## config.mk

```make
export PLATFORM = ihp-sg13g2
export DESIGN_NAME = button_debounce
export DESIGN_NICKNAME = d
export VERILOG_FILES = /design/src/rtl/button_pkg.sv /design/src/rtl/button_debounce_sync_2ff.sv /design/src/rtl/button_debounce.sv
export SDC_FILE = /design/constraint.sdc
export NUM_CORES = 1
export LEC_CHECK = 0
export ABC_AREA = 1
export BUFFER_PORTS_ARGS = -buffer_cell sg13g2_buf_2
export CORE_MARGIN = 20
export CORE_UTILIZATION = 50
export DETAILED_ROUTE_END_ITERATION = 6
export GPL_TIMING_DRIVEN = 1
export PLACE_DENSITY_LB_ADDON = 0.12
export SLEW_MARGIN = 15
export SYNTH_ARGS = -nofsm -noshare
export SYNTH_HDL_FRONTEND = slang
export SYNTH_SLANG_ARGS = --single-unit
```

## constraint.sdc

```tcl
create_clock -name clk -period 1.5 [get_ports clk]
set_input_delay 0.3 -clock clk [delete_from_list [all_inputs] [get_ports clk]]
set_output_delay 0.3 -clock clk [all_outputs]
set_load 0.005 [all_outputs]
```

## src/rtl/button_pkg.sv

```systemverilog
// Shared constants for the push-button conditioning blocks: FSM state encoding
// and default timing for the 100 MHz board clock.
package button_pkg;

    typedef enum logic [1:0] {
        STABLE_LO = 2'd0,
        QUAL_HI   = 2'd1,
        STABLE_HI = 2'd2,
        QUAL_LO   = 2'd3
    } state_t;

    // 200 us debounce window and 20 ms long-press threshold at 100 MHz.
    localparam int unsigned DEF_STABLE_CYCLES = 20000;
    localparam int unsigned DEF_LONG_CYCLES   = 2000000;

endpackage

```

## src/rtl/button_debounce_sync_2ff.sv

```systemverilog
// sync_2ff: two-flop synchronizer with asynchronous active-low reset to 0,
// shared by all asynchronous pad inputs.
module sync_2ff (
    input  logic clk,
    input  logic rst_n,
    input  logic d,
    output logic q
);

    logic r_meta;
    logic r_sync;

    always_ff @(posedge clk or negedge rst_n) begin
        if (!rst_n) begin
            r_meta <= 1'b0;
            r_sync <= 1'b0;
        end else begin
            r_meta <= d;
            r_sync <= r_meta;
        end
    end

    assign q = r_sync;

endmodule

```

## src/rtl/button_debounce.sv

```systemverilog
// Push-button debouncer: synchronizes the pad level and only follows a level
// held for STABLE_CYCLES cycles. Define BUTTON_LONGPRESS_EN for button_long.
module button_debounce #(
    parameter int unsigned STABLE_CYCLES = button_pkg::DEF_STABLE_CYCLES,
    parameter int unsigned CNT_W         = 16,
    parameter int unsigned LONG_CYCLES   = button_pkg::DEF_LONG_CYCLES,
    parameter int unsigned LONG_W        = 24
) (
    input  logic clk,
    input  logic rst_n,
    input  logic button,
    output logic button_db,
    output logic button_busy
`ifdef BUTTON_LONGPRESS_EN
    ,
    output logic button_long
`endif
);

    import button_pkg::*;

    localparam logic [CNT_W-1:0] CNT_LAST = CNT_W'(STABLE_CYCLES - 1);

    // Out-of-range parameters elaborate this empty scope, visible in the hierarchy.
    if (STABLE_CYCLES == 0 || 64'(STABLE_CYCLES) >= (64'd1 << CNT_W)
        || 64'(LONG_CYCLES) >= (64'd1 << LONG_W)) begin : g_illegal_param_range
    end

    logic             w_s;
    state_t           r_state;
    state_t           w_state_nxt;
    logic [CNT_W-1:0] r_cnt;
    logic [CNT_W-1:0] w_cnt_nxt;
    logic             r_db;
    logic             w_db_nxt;
    logic             r_busy;
    logic             w_busy_nxt;

    sync_2ff u_sync (
        .clk   (clk),
        .rst_n (rst_n),
        .d     (button),
        .q     (w_s)
    );

    always_ff @(posedge clk or negedge rst_n) begin
        if (!rst_n) begin
            r_state <= STABLE_LO;
            r_cnt   <= '0;
            r_db    <= 1'b0;
            r_busy  <= 1'b0;
        end else begin
            r_state <= w_state_nxt;
            r_cnt   <= w_cnt_nxt;
            r_db    <= w_db_nxt;
            r_busy  <= w_busy_nxt;
        end
    end

    always_comb begin
        w_state_nxt = r_state;
        w_cnt_nxt   = r_cnt;
        w_db_nxt    = r_db;
        w_busy_nxt  = r_busy;
        unique case (r_state)
            STABLE_LO: begin
                if (w_s) begin
                    w_state_nxt = QUAL_HI;
                    w_cnt_nxt   = '0;
                    w_busy_nxt  = 1'b1;
                end
            end
            QUAL_HI: begin
                if (!w_s) begin
                    w_state_nxt = STABLE_LO;
                    w_cnt_nxt   = '0;
                    w_busy_nxt  = 1'b0;
                end else if (r_cnt == CNT_LAST) begin
                    w_state_nxt = STABLE_HI;
                    w_cnt_nxt   = '0;
                    w_db_nxt    = 1'b1;
                    w_busy_nxt  = 1'b0;
                end else begin
                    w_cnt_nxt = r_cnt + CNT_W'(1);
                end
            end
            STABLE_HI: begin
                if (!w_s) begin
                    w_state_nxt = QUAL_LO;
                    w_cnt_nxt   = '0;
                    w_busy_nxt  = 1'b1;
                end
            end
            QUAL_LO: begin
                if (w_s) begin
                    w_state_nxt = STABLE_HI;
                    w_cnt_nxt   = '0;
                    w_busy_nxt  = 1'b0;
                end else if (r_cnt == CNT_LAST) begin
                    w_state_nxt = STABLE_LO;
                    w_cnt_nxt   = '0;
                    w_db_nxt    = 1'b0;
                    w_busy_nxt  = 1'b0;
                end else begin
                    w_cnt_nxt = r_cnt + CNT_W'(1);
                end
            end
        endcase
    end

    assign button_db   = r_db;
    assign button_busy = r_busy;

`ifdef BUTTON_LONGPRESS_EN
    localparam logic [LONG_W-1:0] LONG_LAST = LONG_W'(LONG_CYCLES - 1);
    localparam logic [LONG_W-1:0] LONG_SAT  = LONG_W'(LONG_CYCLES);

    logic [LONG_W-1:0] r_long_cnt;
    logic              r_long;

    // Counter parks one past the pulse point, so a single hold pulses once.
    always_ff @(posedge clk or negedge rst_n) begin
        if (!rst_n) begin
            r_long_cnt <= '0;
            r_long     <= 1'b0;
        end else if (!r_db) begin
            r_long_cnt <= '0;
            r_long     <= 1'b0;
        end else begin
            if (r_long_cnt != LONG_SAT) begin
                r_long_cnt <= r_long_cnt + LONG_W'(1);
            end
            r_long <= (r_long_cnt == LONG_LAST);
        end
    end

    assign button_long = r_long;
`endif

endmodule

```

==> flow_summary.json, run 1 <==
{
  "outcome": "completed",
  "maxCapViolations": 0,
  "yosys_warnings": 1,
  "drt_pre_antenna_iters": 4,
  "final-max-slew-violation-count": 0,
  "synthDistinctLibCells": 17,
  "area_share_of_the_largest_cell_type_after_synthesis_pct": 55.36,
  "average_wire_per_cell_in_the_routed_design_um": 20.19,
  "critical_path.cell_chain": "nand2_2 > nor3_2 > nand3_1 > nor3_2 > nand3_1 > nor3_2 > inv_1 > nand2_1 > nand3_1 > o21ai_1",
  "startpoint_of_the_most_critical_setup_path": "r_cnt[0]",
  "synth_top_flop_cell": "sg13g2_dfrbpq_1",
  "syn-cell-area_um2": 1947,
  "cells_after_synth": 129,
  "grt_use_total_pct": 4.381,
  "via_count": 870,
  "height_of_the_die_um": 102.4,
  "path_buf_inv": 1,
  "cts_setup_buffers": 0,
  "power_leakage_uw": 0.09868,
  "floorplan.initialDensity_pct": 55.45,
  "numCtsBuffers": 5,
  "filler_cell_count": 184,
  "hold_path_startpoint": "button",
  "syn-mean-instance-area_um2": 15.09,
  "detailedRoute.firstIterationViolations": 51,
  "final.setup.tns_ns": 0,
  "max_fanout_violation_count": 0,
  "layout_commonest_cell": "sg13g2_inv_1",
  "synth_nets": 132,
  "grt_pass1_wl_um": 5018,
  "cts.sinks": 22,
  "fmax_ghz": 0.7613,
  "cts.htree.levels": 2,
  "grt_util_metal2_pct": 11.25,
  "die_ar_um2": 10490,
  "critical-path-slowest-cell": "sg13g2_dfrbpq_1",
  "ys_seq_area_share_pct": 55.36,
  "ioPinCount": 5,
  "dp_hpwl_um": 2195,
  "place_congestion": 0.4547,
  "p_r_area_growth_vs_syn_pct": 6.244,
  "crit_path_max_fanout": 4,
  "hold_buffers": 0,
  "die_w_um": 102.4,
  "clock_edge_transition_at_the_registers_on_the_reported_setup_and_hold_paths_ns": 0.07,
  "grt_start_max_net_pins": 9,
  "layout.cells.most_common_list": "sg13g2_inv_1, sg13g2_dfrbpq_1, sg13g2_nand2_1, sg13g2_o21ai_1, sg13g2_nand3_1",
  "cts_buffer_depth": 2,
  "critical_path.top_delay_family": "simple AND/OR/NAND/NOR gates",
  "hp-class": "primary input to flip-flop",
  "ctsRootBufferMaster": "sg13g2_buf_2",
  "final-setup-viol-count": 0,
  "post-route-period-util_pct": 87.57,
  "vias_in_the_first_global_route": 903,
  "rsz0062_at_grt": "false",
  "critical_path.endpoint_type": "flip-flop",
  "postRouteAntennaNets": 0,
  "power.density_nw_per_um2": 655.3,
  "cp_data_required_time_ns": 1.58,
  "ys_top_cells_by_area": "sg13g2_dfrbpq_1, sg13g2_inv_1, sg13g2_o21ai_1",
  "globalRoutemetal3Util_pct": 6.635,
  "max-vdd-ir-drop_mv": 3.748,
  "finalNetCount": 147,
  "final_period_minus_worst_setup_slack_ns": 1.314,
  "grt-ovfl-total": 0,
  "drive_above_1_share_pct": 10.42,
  "gr-usage-metal4_pct": 0.2743,
  "rr_startpoint": "r_cnt[0]",
  "slew-limit-headroom_pct": 91.15,
  "timing_hold_violations_final": 0,
  "worst-endpoint-arrival_ns": 1.40,
  "post-route-drc-count": 0,
  "antenna_violations_before_repair": 0,
  "core_um2": 3511,
  "taps": 0,
  "fin_total_pwr_uw": 1355,
  "detail_routed_via_count_per_cell": 6.042,
  "global_route.peak_usage_layer": "Metal2",
  "synth_seq_cells": 22,
  "num_antenna_cells": 0,
  "placement.io_buffers": 4,
  "setup.worst_path.start_class": "flip-flop",
  "synth_area_leader_cell": "sg13g2_dfrbpq_1",
  "critical-path-max-stage-delay_ns": 0.21,
  "tightestPinTransition_ns": 0.2219,
  "routed_wirelength_um": 2908,
  "cts_resized": 0,
  "crit_type": "flip-flop to flip-flop",
  "tritoncts": "built",
  "clk-insertion-delay-late_ns": 0.20,
  "fin_skew_ns": 0.009774,
  "core.rowCount": 15
}
## logic make-up (layout without fill, tap and decap cells)
| group | after synthesis | after routing | synth area share (%) |
|---|---|---|---|
| and+or+nand+nor | 56 | 56 | 25.26 |
| AOI/OAI and AO/OA | 22 | 22 | 10.25 |
| xor gates and xnor gates | 2 | 2 | 1.491 |
| buffers and inverters | 27 | 42 | 7.642 |
| DFF | 22 | 22 | 55.36 |
## per-layer routing
metal   routed length, µm  vias to the layer above
Metal3               1216                       32
Metal5                  0                        -
Metal1                  -                      462
Metal2               1523                      376
Metal4                169                        0
## cells in the mapped netlist (all sizes together), types with 2 or more instances
cell and instances:
xnor2 2, nor4 2, dfrbpq 22, inv 26, nor2 12, nand2 18, o21ai 15, nor3 6
a21oi 7, nand3 14, nand2b 2
## path summary, 6_finish.rpt
kind | cells after the start | slack [ns] | endpoint
min reg2reg | 0 | 0.20 | u_sync.q
min | 1 | 0.18 | u_sync.r_meta
max reg2reg | 10 | 0.19 | r_cnt[14]
max in group asynchronous | 2 | 0.87 | r_cnt[2]
max | 10 | 0.19 | r_cnt[14]
min in group asynchronous | 1 | 0.33 | r_cnt[11]
## registers in the layout, indices dropped and copies added (netlist names)
signal         flops
r_cnt             16
r_state            2
button_busy        1
button_db          1
u_sync.q           1
u_sync.r_meta      1
## report_power, final
group | internal [µW] | switching [µW] | total [µW]
registers | 881 | 25.7 | 907
clock network | 70.6 | 122 | 192
logic | 68.2 | 188 | 256
## per-stage QoR
step	setup WS (ns)	instance area, µm²	hold WS [ns]	instances	utilization (%)
after floorplan	0.3684	1947	0.1836	129	-
after global placement	0.2884	2012	0.1842	137	57.31
after detailed placement	0.1843	2012	0.1887	137	57.31
after CTS	0.1853	2068	0.1697	144	58.91
after global routing	0.03620	2068	0.1493	144	58.91
final	0.1865	2068	0.1805	144	58.91
## area by class of cell
| type | instances | area (µm²) | share of cell area [%] |
|---|---|---|---|
| Sequential cell | 22 | 1078 | 52.10 |
| Multi-Input combinational cell | 80 | 720.3 | 34.82 |
| Inverter | 26 | 141.5 | 6.842 |
| Timing Repair Buffer | 9 | 72.58 | 3.509 |
| Clock buffer | 5 | 45.36 | 2.193 |
| Clock inverter | 2 | 10.89 | 0.5263 |
Note: power is estimated with default switching activity, not from simulation.
==> inputs of run 2 (changes only) <==
--- a/config.mk
+++ b/config.mk
@@ -8,11 +8,10 @@
 export ABC_AREA = 1
 export BUFFER_PORTS_ARGS = -buffer_cell sg13g2_buf_2
 export CORE_MARGIN = 20
-export CORE_UTILIZATION = 50
+export CORE_UTILIZATION = 45
 export DETAILED_ROUTE_END_ITERATION = 6
 export GPL_TIMING_DRIVEN = 1
 export PLACE_DENSITY_LB_ADDON = 0.12
-export SLEW_MARGIN = 15
 export SYNTH_ARGS = -nofsm -noshare
 export SYNTH_HDL_FRONTEND = slang
 export SYNTH_SLANG_ARGS = --single-unit
==> run 2 against run 1 <==
  * Global-route usage fell by 0.20 points
  * Via count fell by 2.3%
  * Cell count did not move
  * Critical path depth did not move
  * Sequential power barely moved
  * Largest cell class unchanged
==> flow_summary.json, run 2 (synthesized netlist as in run 1, its figures left out) <==
{
  "min_path_cells": 1,
  "detailedRoute.firstIterationViolations": 65,
  "outcome": "completed",
  "fmax_ghz": 0.7761,
  "place_congestion": 0.4531,
  "clk-insertion-delay-late_ns": 0.20,
  "fin_total_pwr_uw": 1358,
  "die_w_um": 105.8,
  "cts.sinks": 22,
  "numCtsBuffers": 5,
  "max_fanout_violation_count": 0,
  "detail_routed_via_count_per_cell": 5.903,
  "average_wire_per_cell_in_the_routed_design_um": 19.46,
  "rsz0062_at_grt": "false",
  "slew-limit-headroom_pct": 90.93,
  "hp-class": "primary input to flip-flop",
  "grt-ovfl-total": 0,
  "taps": 0,
  "regMostFlops": "r_cnt",
  "cts_buffer_depth": 2,
  "grt_use_total_pct": 4.184,
  "core.rowCount": 16,
  "placement.io_buffers": 4,
  "cts_setup_buffers": 0,
  "tritoncts": "built",
  "final_period_minus_worst_setup_slack_ns": 1.289,
  "power.density_nw_per_um2": 656.6,
  "final.setup.tns_ns": 0,
  "crit_path_max_fanout": 4,
  "finalNetCount": 147,
  "cts.htree.levels": 2,
  "layout_commonest_cell": "sg13g2_inv_1",
  "critical_path.endpoint_type": "flip-flop",
  "dp_hpwl_um": 2103,
  "power_leakage_uw": 0.1248,
  "number_of_cell_instances_on_the_worst_register_to_register_path": 10,
  "max-vdd-ir-drop_mv": 4.154,
  "tightestPinTransition_ns": 0.2274,
  "crit_type": "flip-flop to flip-flop",
  "hold_buffers": 0,
  "post-route-drc-count": 0,
  "setup.worst_path.start_class": "flip-flop",
  "final-max-slew-violation-count": 0,
  "routed_wirelength_um": 2802,
  "vias_in_the_first_global_route": 911,
  "timing_hold_violations_final": 0,
  "drive_above_1_share_pct": 10.42,
  "ctsRootBufferMaster": "sg13g2_buf_2",
  "final-setup-viol-count": 0,
  "max_reg_flops": 16,
  "clock_edge_transition_at_the_registers_on_the_reported_setup_and_hold_paths_ns": 0.06,
  "layout.cells.most_common_list": "sg13g2_inv_1, sg13g2_dfrbpq_1, sg13g2_nand2_1, sg13g2_o21ai_1, sg13g2_nand3_1",
  "p_r_area_growth_vs_syn_pct": 6.244,
  "floorplan.initialDensity_pct": 49.31,
  "ioPinCount": 5,
  "worst-endpoint-arrival_ns": 1.37,
  "layout_top_registers": "r_cnt: 16 flops, r_state: 2 flops",
  "fin_skew_ns": 0.002257,
  "grt_pass1_wl_um": 4996,
  "maxCapViolations": 0,
  "cts_resized": 0,
  "postRouteAntennaNets": 0,
  "post-route-period-util_pct": 85.90,
  "die_ar_um2": 11190,
  "via_count": 850,
  "cp_data_required_time_ns": 1.58,
  "num_antenna_cells": 0,
  "grt_start_max_net_pins": 9,
  "core_um2": 3948,
  "drt_pre_antenna_iters": 4,
  "antenna_violations_before_repair": 0,
  "height_of_the_die_um": 105.8
}
-- run 2: cell counts in the layout (fill, tap and decap cells not counted) --
No cell type changed its count.
-- run 2: final timing paths --
kind | slack [ns] | end | startpoint
max | 0.21 | r_cnt[14] | r_cnt[0]
min | 0.18 | u_sync.r_meta | button
max reg2reg | 0.21 | r_cnt[14] | r_cnt[0]
min reg2reg | 0.20 | u_sync.q | u_sync.r_meta
max in group asynchronous | 0.87 | r_cnt[7] | rst_n
min in group asynchronous | 0.33 | r_cnt[13] | rst_n
-- run 2: metrics by stage --
stage / setup WS [ns] / instance area, µm² / util, % / cells / hold WS [ns]
floorplan: 0.3684 / 1947 / - / 129 / 0.1836
global placement: 0.2587 / 2012 / 50.97 / 137 / 0.1845
detailed placement: 0.2258 / 2012 / 50.97 / 137 / 0.1842
CTS: 0.1989 / 2068 / 52.39 / 144 / 0.1705
global route: 0.02076 / 2068 / 52.39 / 144 / 0.1473
finish: 0.2115 / 2068 / 52.39 / 144 / 0.1806
-- run 2: power breakdown --
part	switching [µW]	total [µW]	internal (µW)
combinational	190	258	68.3
clock	124	195	70.6
sequential	24.3	905	881
-- run 2: area by class of cell --
cell class | count | area [µm²]
Sequential cell | 22 | 1078
Clock buffer | 5 | 45.36
Clock inverter | 2 | 10.89
Fill cell | 222 | 1880
Timing Repair Buffer | 9 | 72.58
Inverter | 26 | 141.5
Multi-Input combinational cell | 80 | 720.3
-- run 2: layer usage --
layer | vias to the layer above | track usage [%] | wire length (µm)
Metal4 | 0 | 0 | 67
Metal2 | 377 | 11.00 | 1514
Metal5 | - | 0 | 0
Metal3 | 13 | 6.347 | 1220
Metal1 | 460 | - | -
-- run 2: worst max-delay path: stages (launching register included) --
cell and delay, ns:
sg13g2_dfrbpq_1 0.21, sg13g2_nand2_2 0.08, sg13g2_nor3_2 0.09, sg13g2_nand3_1 0.15
sg13g2_nor3_2 0.13, sg13g2_nand3_1 0.13, sg13g2_nor3_2 0.14, sg13g2_inv_1 0.08
sg13g2_nand2_1 0.04, sg13g2_nand3_1 0.07, sg13g2_o21ai_1 0.05
==> inputs of run 3 (changes only) <==
--- a/config.mk
+++ b/config.mk
@@ -5,7 +5,6 @@
 export SDC_FILE = /design/constraint.sdc
 export NUM_CORES = 1
 export LEC_CHECK = 0
-export ABC_AREA = 1
 export BUFFER_PORTS_ARGS = -buffer_cell sg13g2_buf_2
 export CORE_MARGIN = 20
 export CORE_UTILIZATION = 45
==> run 3 against run 2 <==
  * Non-clock buffer count is 1 lower
  * Synthesized cell count is 15% lower
  * Sequential power is 11% lower
  * Critical path type unchanged
  * Die area is 0.41% higher
==> flow_summary.json, run 3 <==
{
  "final-max-slew-violation-count": 0,
  "core.rowCount": 16,
  "rr_startpoint": "u_sync.q",
  "sequential_cell_area_um2": 1078,
  "multiInputGateArea_um2": 845.5,
  "placement.io_buffers": 4,
  "vias_in_the_first_global_route": 821,
  "outcome": "completed",
  "clock_edge_transition_at_the_registers_on_the_reported_setup_and_hold_paths_ns": 0.06,
  "synth_area_leader_cell": "sg13g2_dfrbpq_1",
  "yosysMostFrequentCell": "sg13g2_dfrbpq_1",
  "metal3_wirelength_um": 1321,
  "rsz0062_at_grt": "false",
  "clk-insertion-delay-late_ns": 0.20,
  "timing.rr.end": "r_cnt[12]",
  "core_um2": 3977,
  "syn-mean-instance-area_um2": 17.81,
  "grt_start_max_net_pins": 9,
  "reg2reg_slack_ns": 0.28,
  "grt_pass1_wl_um": 4701,
  "dp_hpwl_um": 1947,
  "dpl-instance-area_um2": 2016,
  "wirelength_metal2_um": 1336,
  "cells_after_synth": 110,
  "maxCapViolations": 0,
  "syn-cell-area_um2": 1960,
  "drive_above_1_share_pct": 10.48,
  "postRouteAntennaNets": 0,
  "layout.cells.most_common_list": "sg13g2_dfrbpq_1, sg13g2_nor2_1, sg13g2_nand2_1, sg13g2_xnor2_1, sg13g2_buf_2",
  "worst-endpoint-arrival_ns": 1.29,
  "setup.worst_path.start_class": "flip-flop",
  "cts_setup_buffers": 0,
  "max_fanout_violation_count": 0,
  "yosys_warnings": 1,
  "antenna_violations_before_repair": 0,
  "power.density_nw_per_um2": 494.5,
  "synth_top_flop_cell": "sg13g2_dfrbpq_1",
  "tightestPinTransition_ns": 0.2579,
  "place_congestion": 0.4688,
  "layout_top_registers": "r_cnt: 16 flops, r_state: 2 flops",
  "drt_pre_antenna_iters": 3,
  "num_antenna_cells": 0,
  "power_leakage_uw": 0.1232,
  "taps": 0,
  "cp_data_required_time_ns": 1.58,
  "filler_cell_count": 238,
  "fin_skew_ns": 0.001706,
  "fmax_ghz": 0.8224,
  "critical_path_sink": "r_cnt[12]",
  "synth_top_cells_by_count": "sg13g2_dfrbpq_1, sg13g2_nor2_1, sg13g2_nand2_1, sg13g2_xnor2_1",
  "ys_top_cells_by_area": "sg13g2_dfrbpq_1, sg13g2_nor2_1, sg13g2_xnor2_1",
  "routed_wirelength_um": 2713,
  "floorplan.initialDensity_pct": 49.27,
  "crit_type": "flip-flop to flip-flop",
  "post-route-drc-count": 0,
  "hp-class": "primary input to flip-flop",
  "regMostFlops": "r_cnt",
  "cts.sinks": 22,
  "slew-limit-headroom_pct": 89.71,
  "final-setup-viol-count": 0,
  "final_period_minus_worst_setup_slack_ns": 1.216,
  "critical_path.endpoint_type": "flip-flop",
  "cts.htree.levels": 2,
  "post-route-period-util_pct": 81.07,
  "grt-ovfl-total": 0,
  "tritoncts": "built",
  "ctsRootBufferMaster": "sg13g2_buf_2",
  "synth_seq_cells": 22,
  "finalNetCount": 127,
  "cts_buffer_depth": 2,
  "die_w_um": 106.0,
  "fin_total_pwr_uw": 1025,
  "area_share_of_the_largest_cell_type_after_synthesis_pct": 55.00,
  "max_reg_flops": 16,
  "ys_seq_area_share_pct": 55.00,
  "hold_buffers": 0,
  "synthDistinctLibCells": 22,
  "detailedRoute.firstIterationViolations": 38,
  "crit_path_max_fanout": 7,
  "number_of_cell_instances_on_the_worst_register_to_register_path": 5,
  "via_count": 770,
  "cts_resized": 0,
  "summed_area_of_non_filler_cells_in_the_final_layout_um2": 2072,
  "timing_hold_violations_final": 0,
  "detail_routed_via_count_per_cell": 6.210,
  "layout_commonest_cell": "sg13g2_dfrbpq_1",
  "startpoint_of_the_most_critical_setup_path": "u_sync.q",
  "average_wire_per_cell_in_the_routed_design_um": 21.88,
  "p_r_area_growth_vs_syn_pct": 5.740,
  "height_of_the_die_um": 106.0,
  "grt_use_total_pct": 3.950,
  "metal4RoutedLength_um": 56,
  "die_ar_um2": 11230,
  "final.setup.tns_ns": 0,
  "max-vdd-ir-drop_mv": 3.961,
  "synth_nets": 113,
  "numCtsBuffers": 5,
  "ioPinCount": 5
}
run 3: cell types whose count changed after synthesis, sizes merged, moves of 6 or more:
cell / delta
xnor2: +7
inv: -21
nor2: +8
o21ai: -7
nand3: -6
xor2: +6
nand2: -7
run 3: worst min path at each step:
stage / startpoint / end / cells past startpoint / slack, ns
2_1_floorplan: u_sync.r_meta / u_sync.q / 0 / 0.18
3_3_place_gp: u_sync.r_meta / u_sync.q / 0 / 0.19
3_5_place_dp: u_sync.r_meta / u_sync.q / 0 / 0.19
4_1_cts: button / u_sync.r_meta / 1 / 0.17
5_1_grt: button / u_sync.r_meta / 1 / 0.15
6_report: button / u_sync.r_meta / 1 / 0.18
run 3: routing by layer:
metal / vias up / part of all wire, % / global-route usage, %
Metal2: 346 / 49 / 8.794
Metal1: 416 / - / -
Metal3: 8 / 49 / 7.176
Metal5: - / 0 / 0
Metal4: 0 / 2.1 / 0
run 3: power breakdown:
part | internal, µW | switching [µW]
Combinational | 9.48 | 22.8
Clock | 70.6 | 120
Sequential | 795 | 6.53
Total | 875 | 150
run 3: per-stage QoR:
step           std cells  util [%]  setup WS (ns)  hold slack, ns
2_1_floorplan        110         -         0.4508          0.1836
3_3_place_gp         117     50.68         0.3158          0.1867
3_5_place_dp         117     50.68         0.3041          0.1882
4_1_cts              124     52.10         0.2880          0.1721
5_1_grt              124     52.10         0.1480          0.1462
6_report             124     52.10         0.2840          0.1823
run 3: final cells by class:
type / count / share of cell area (%)
clock buffers: 5 / 2.189
clock inverters: 2 / 0.5254
inverters: 5 / 1.313
multi-input cells: 82 / 40.81
flip-flops and latches: 22 / 52.01
repair buffers: 8 / 3.152
run 3: kinds of logic (layout without fill, tap and decap cells):
logic type	count (synthesis)	in the layout	share of synthesized area, %
compound gates	13	13	6.667
xor+xnor	15	15	11.11
buf+inv	6	20	1.852
flops	22	22	55.00
mux	1	1	0.9259
simple gates	53	53	24.44
run 3: worst max-delay path: stages, from the launching register on:
cell	delay, ns
sg13g2_dfrbpq_1	0.24
sg13g2_xor2_1	0.22
sg13g2_nor2_1	0.18
sg13g2_buf_1	0.15
sg13g2_nor2_1	0.22
sg13g2_nor2_1	0.09
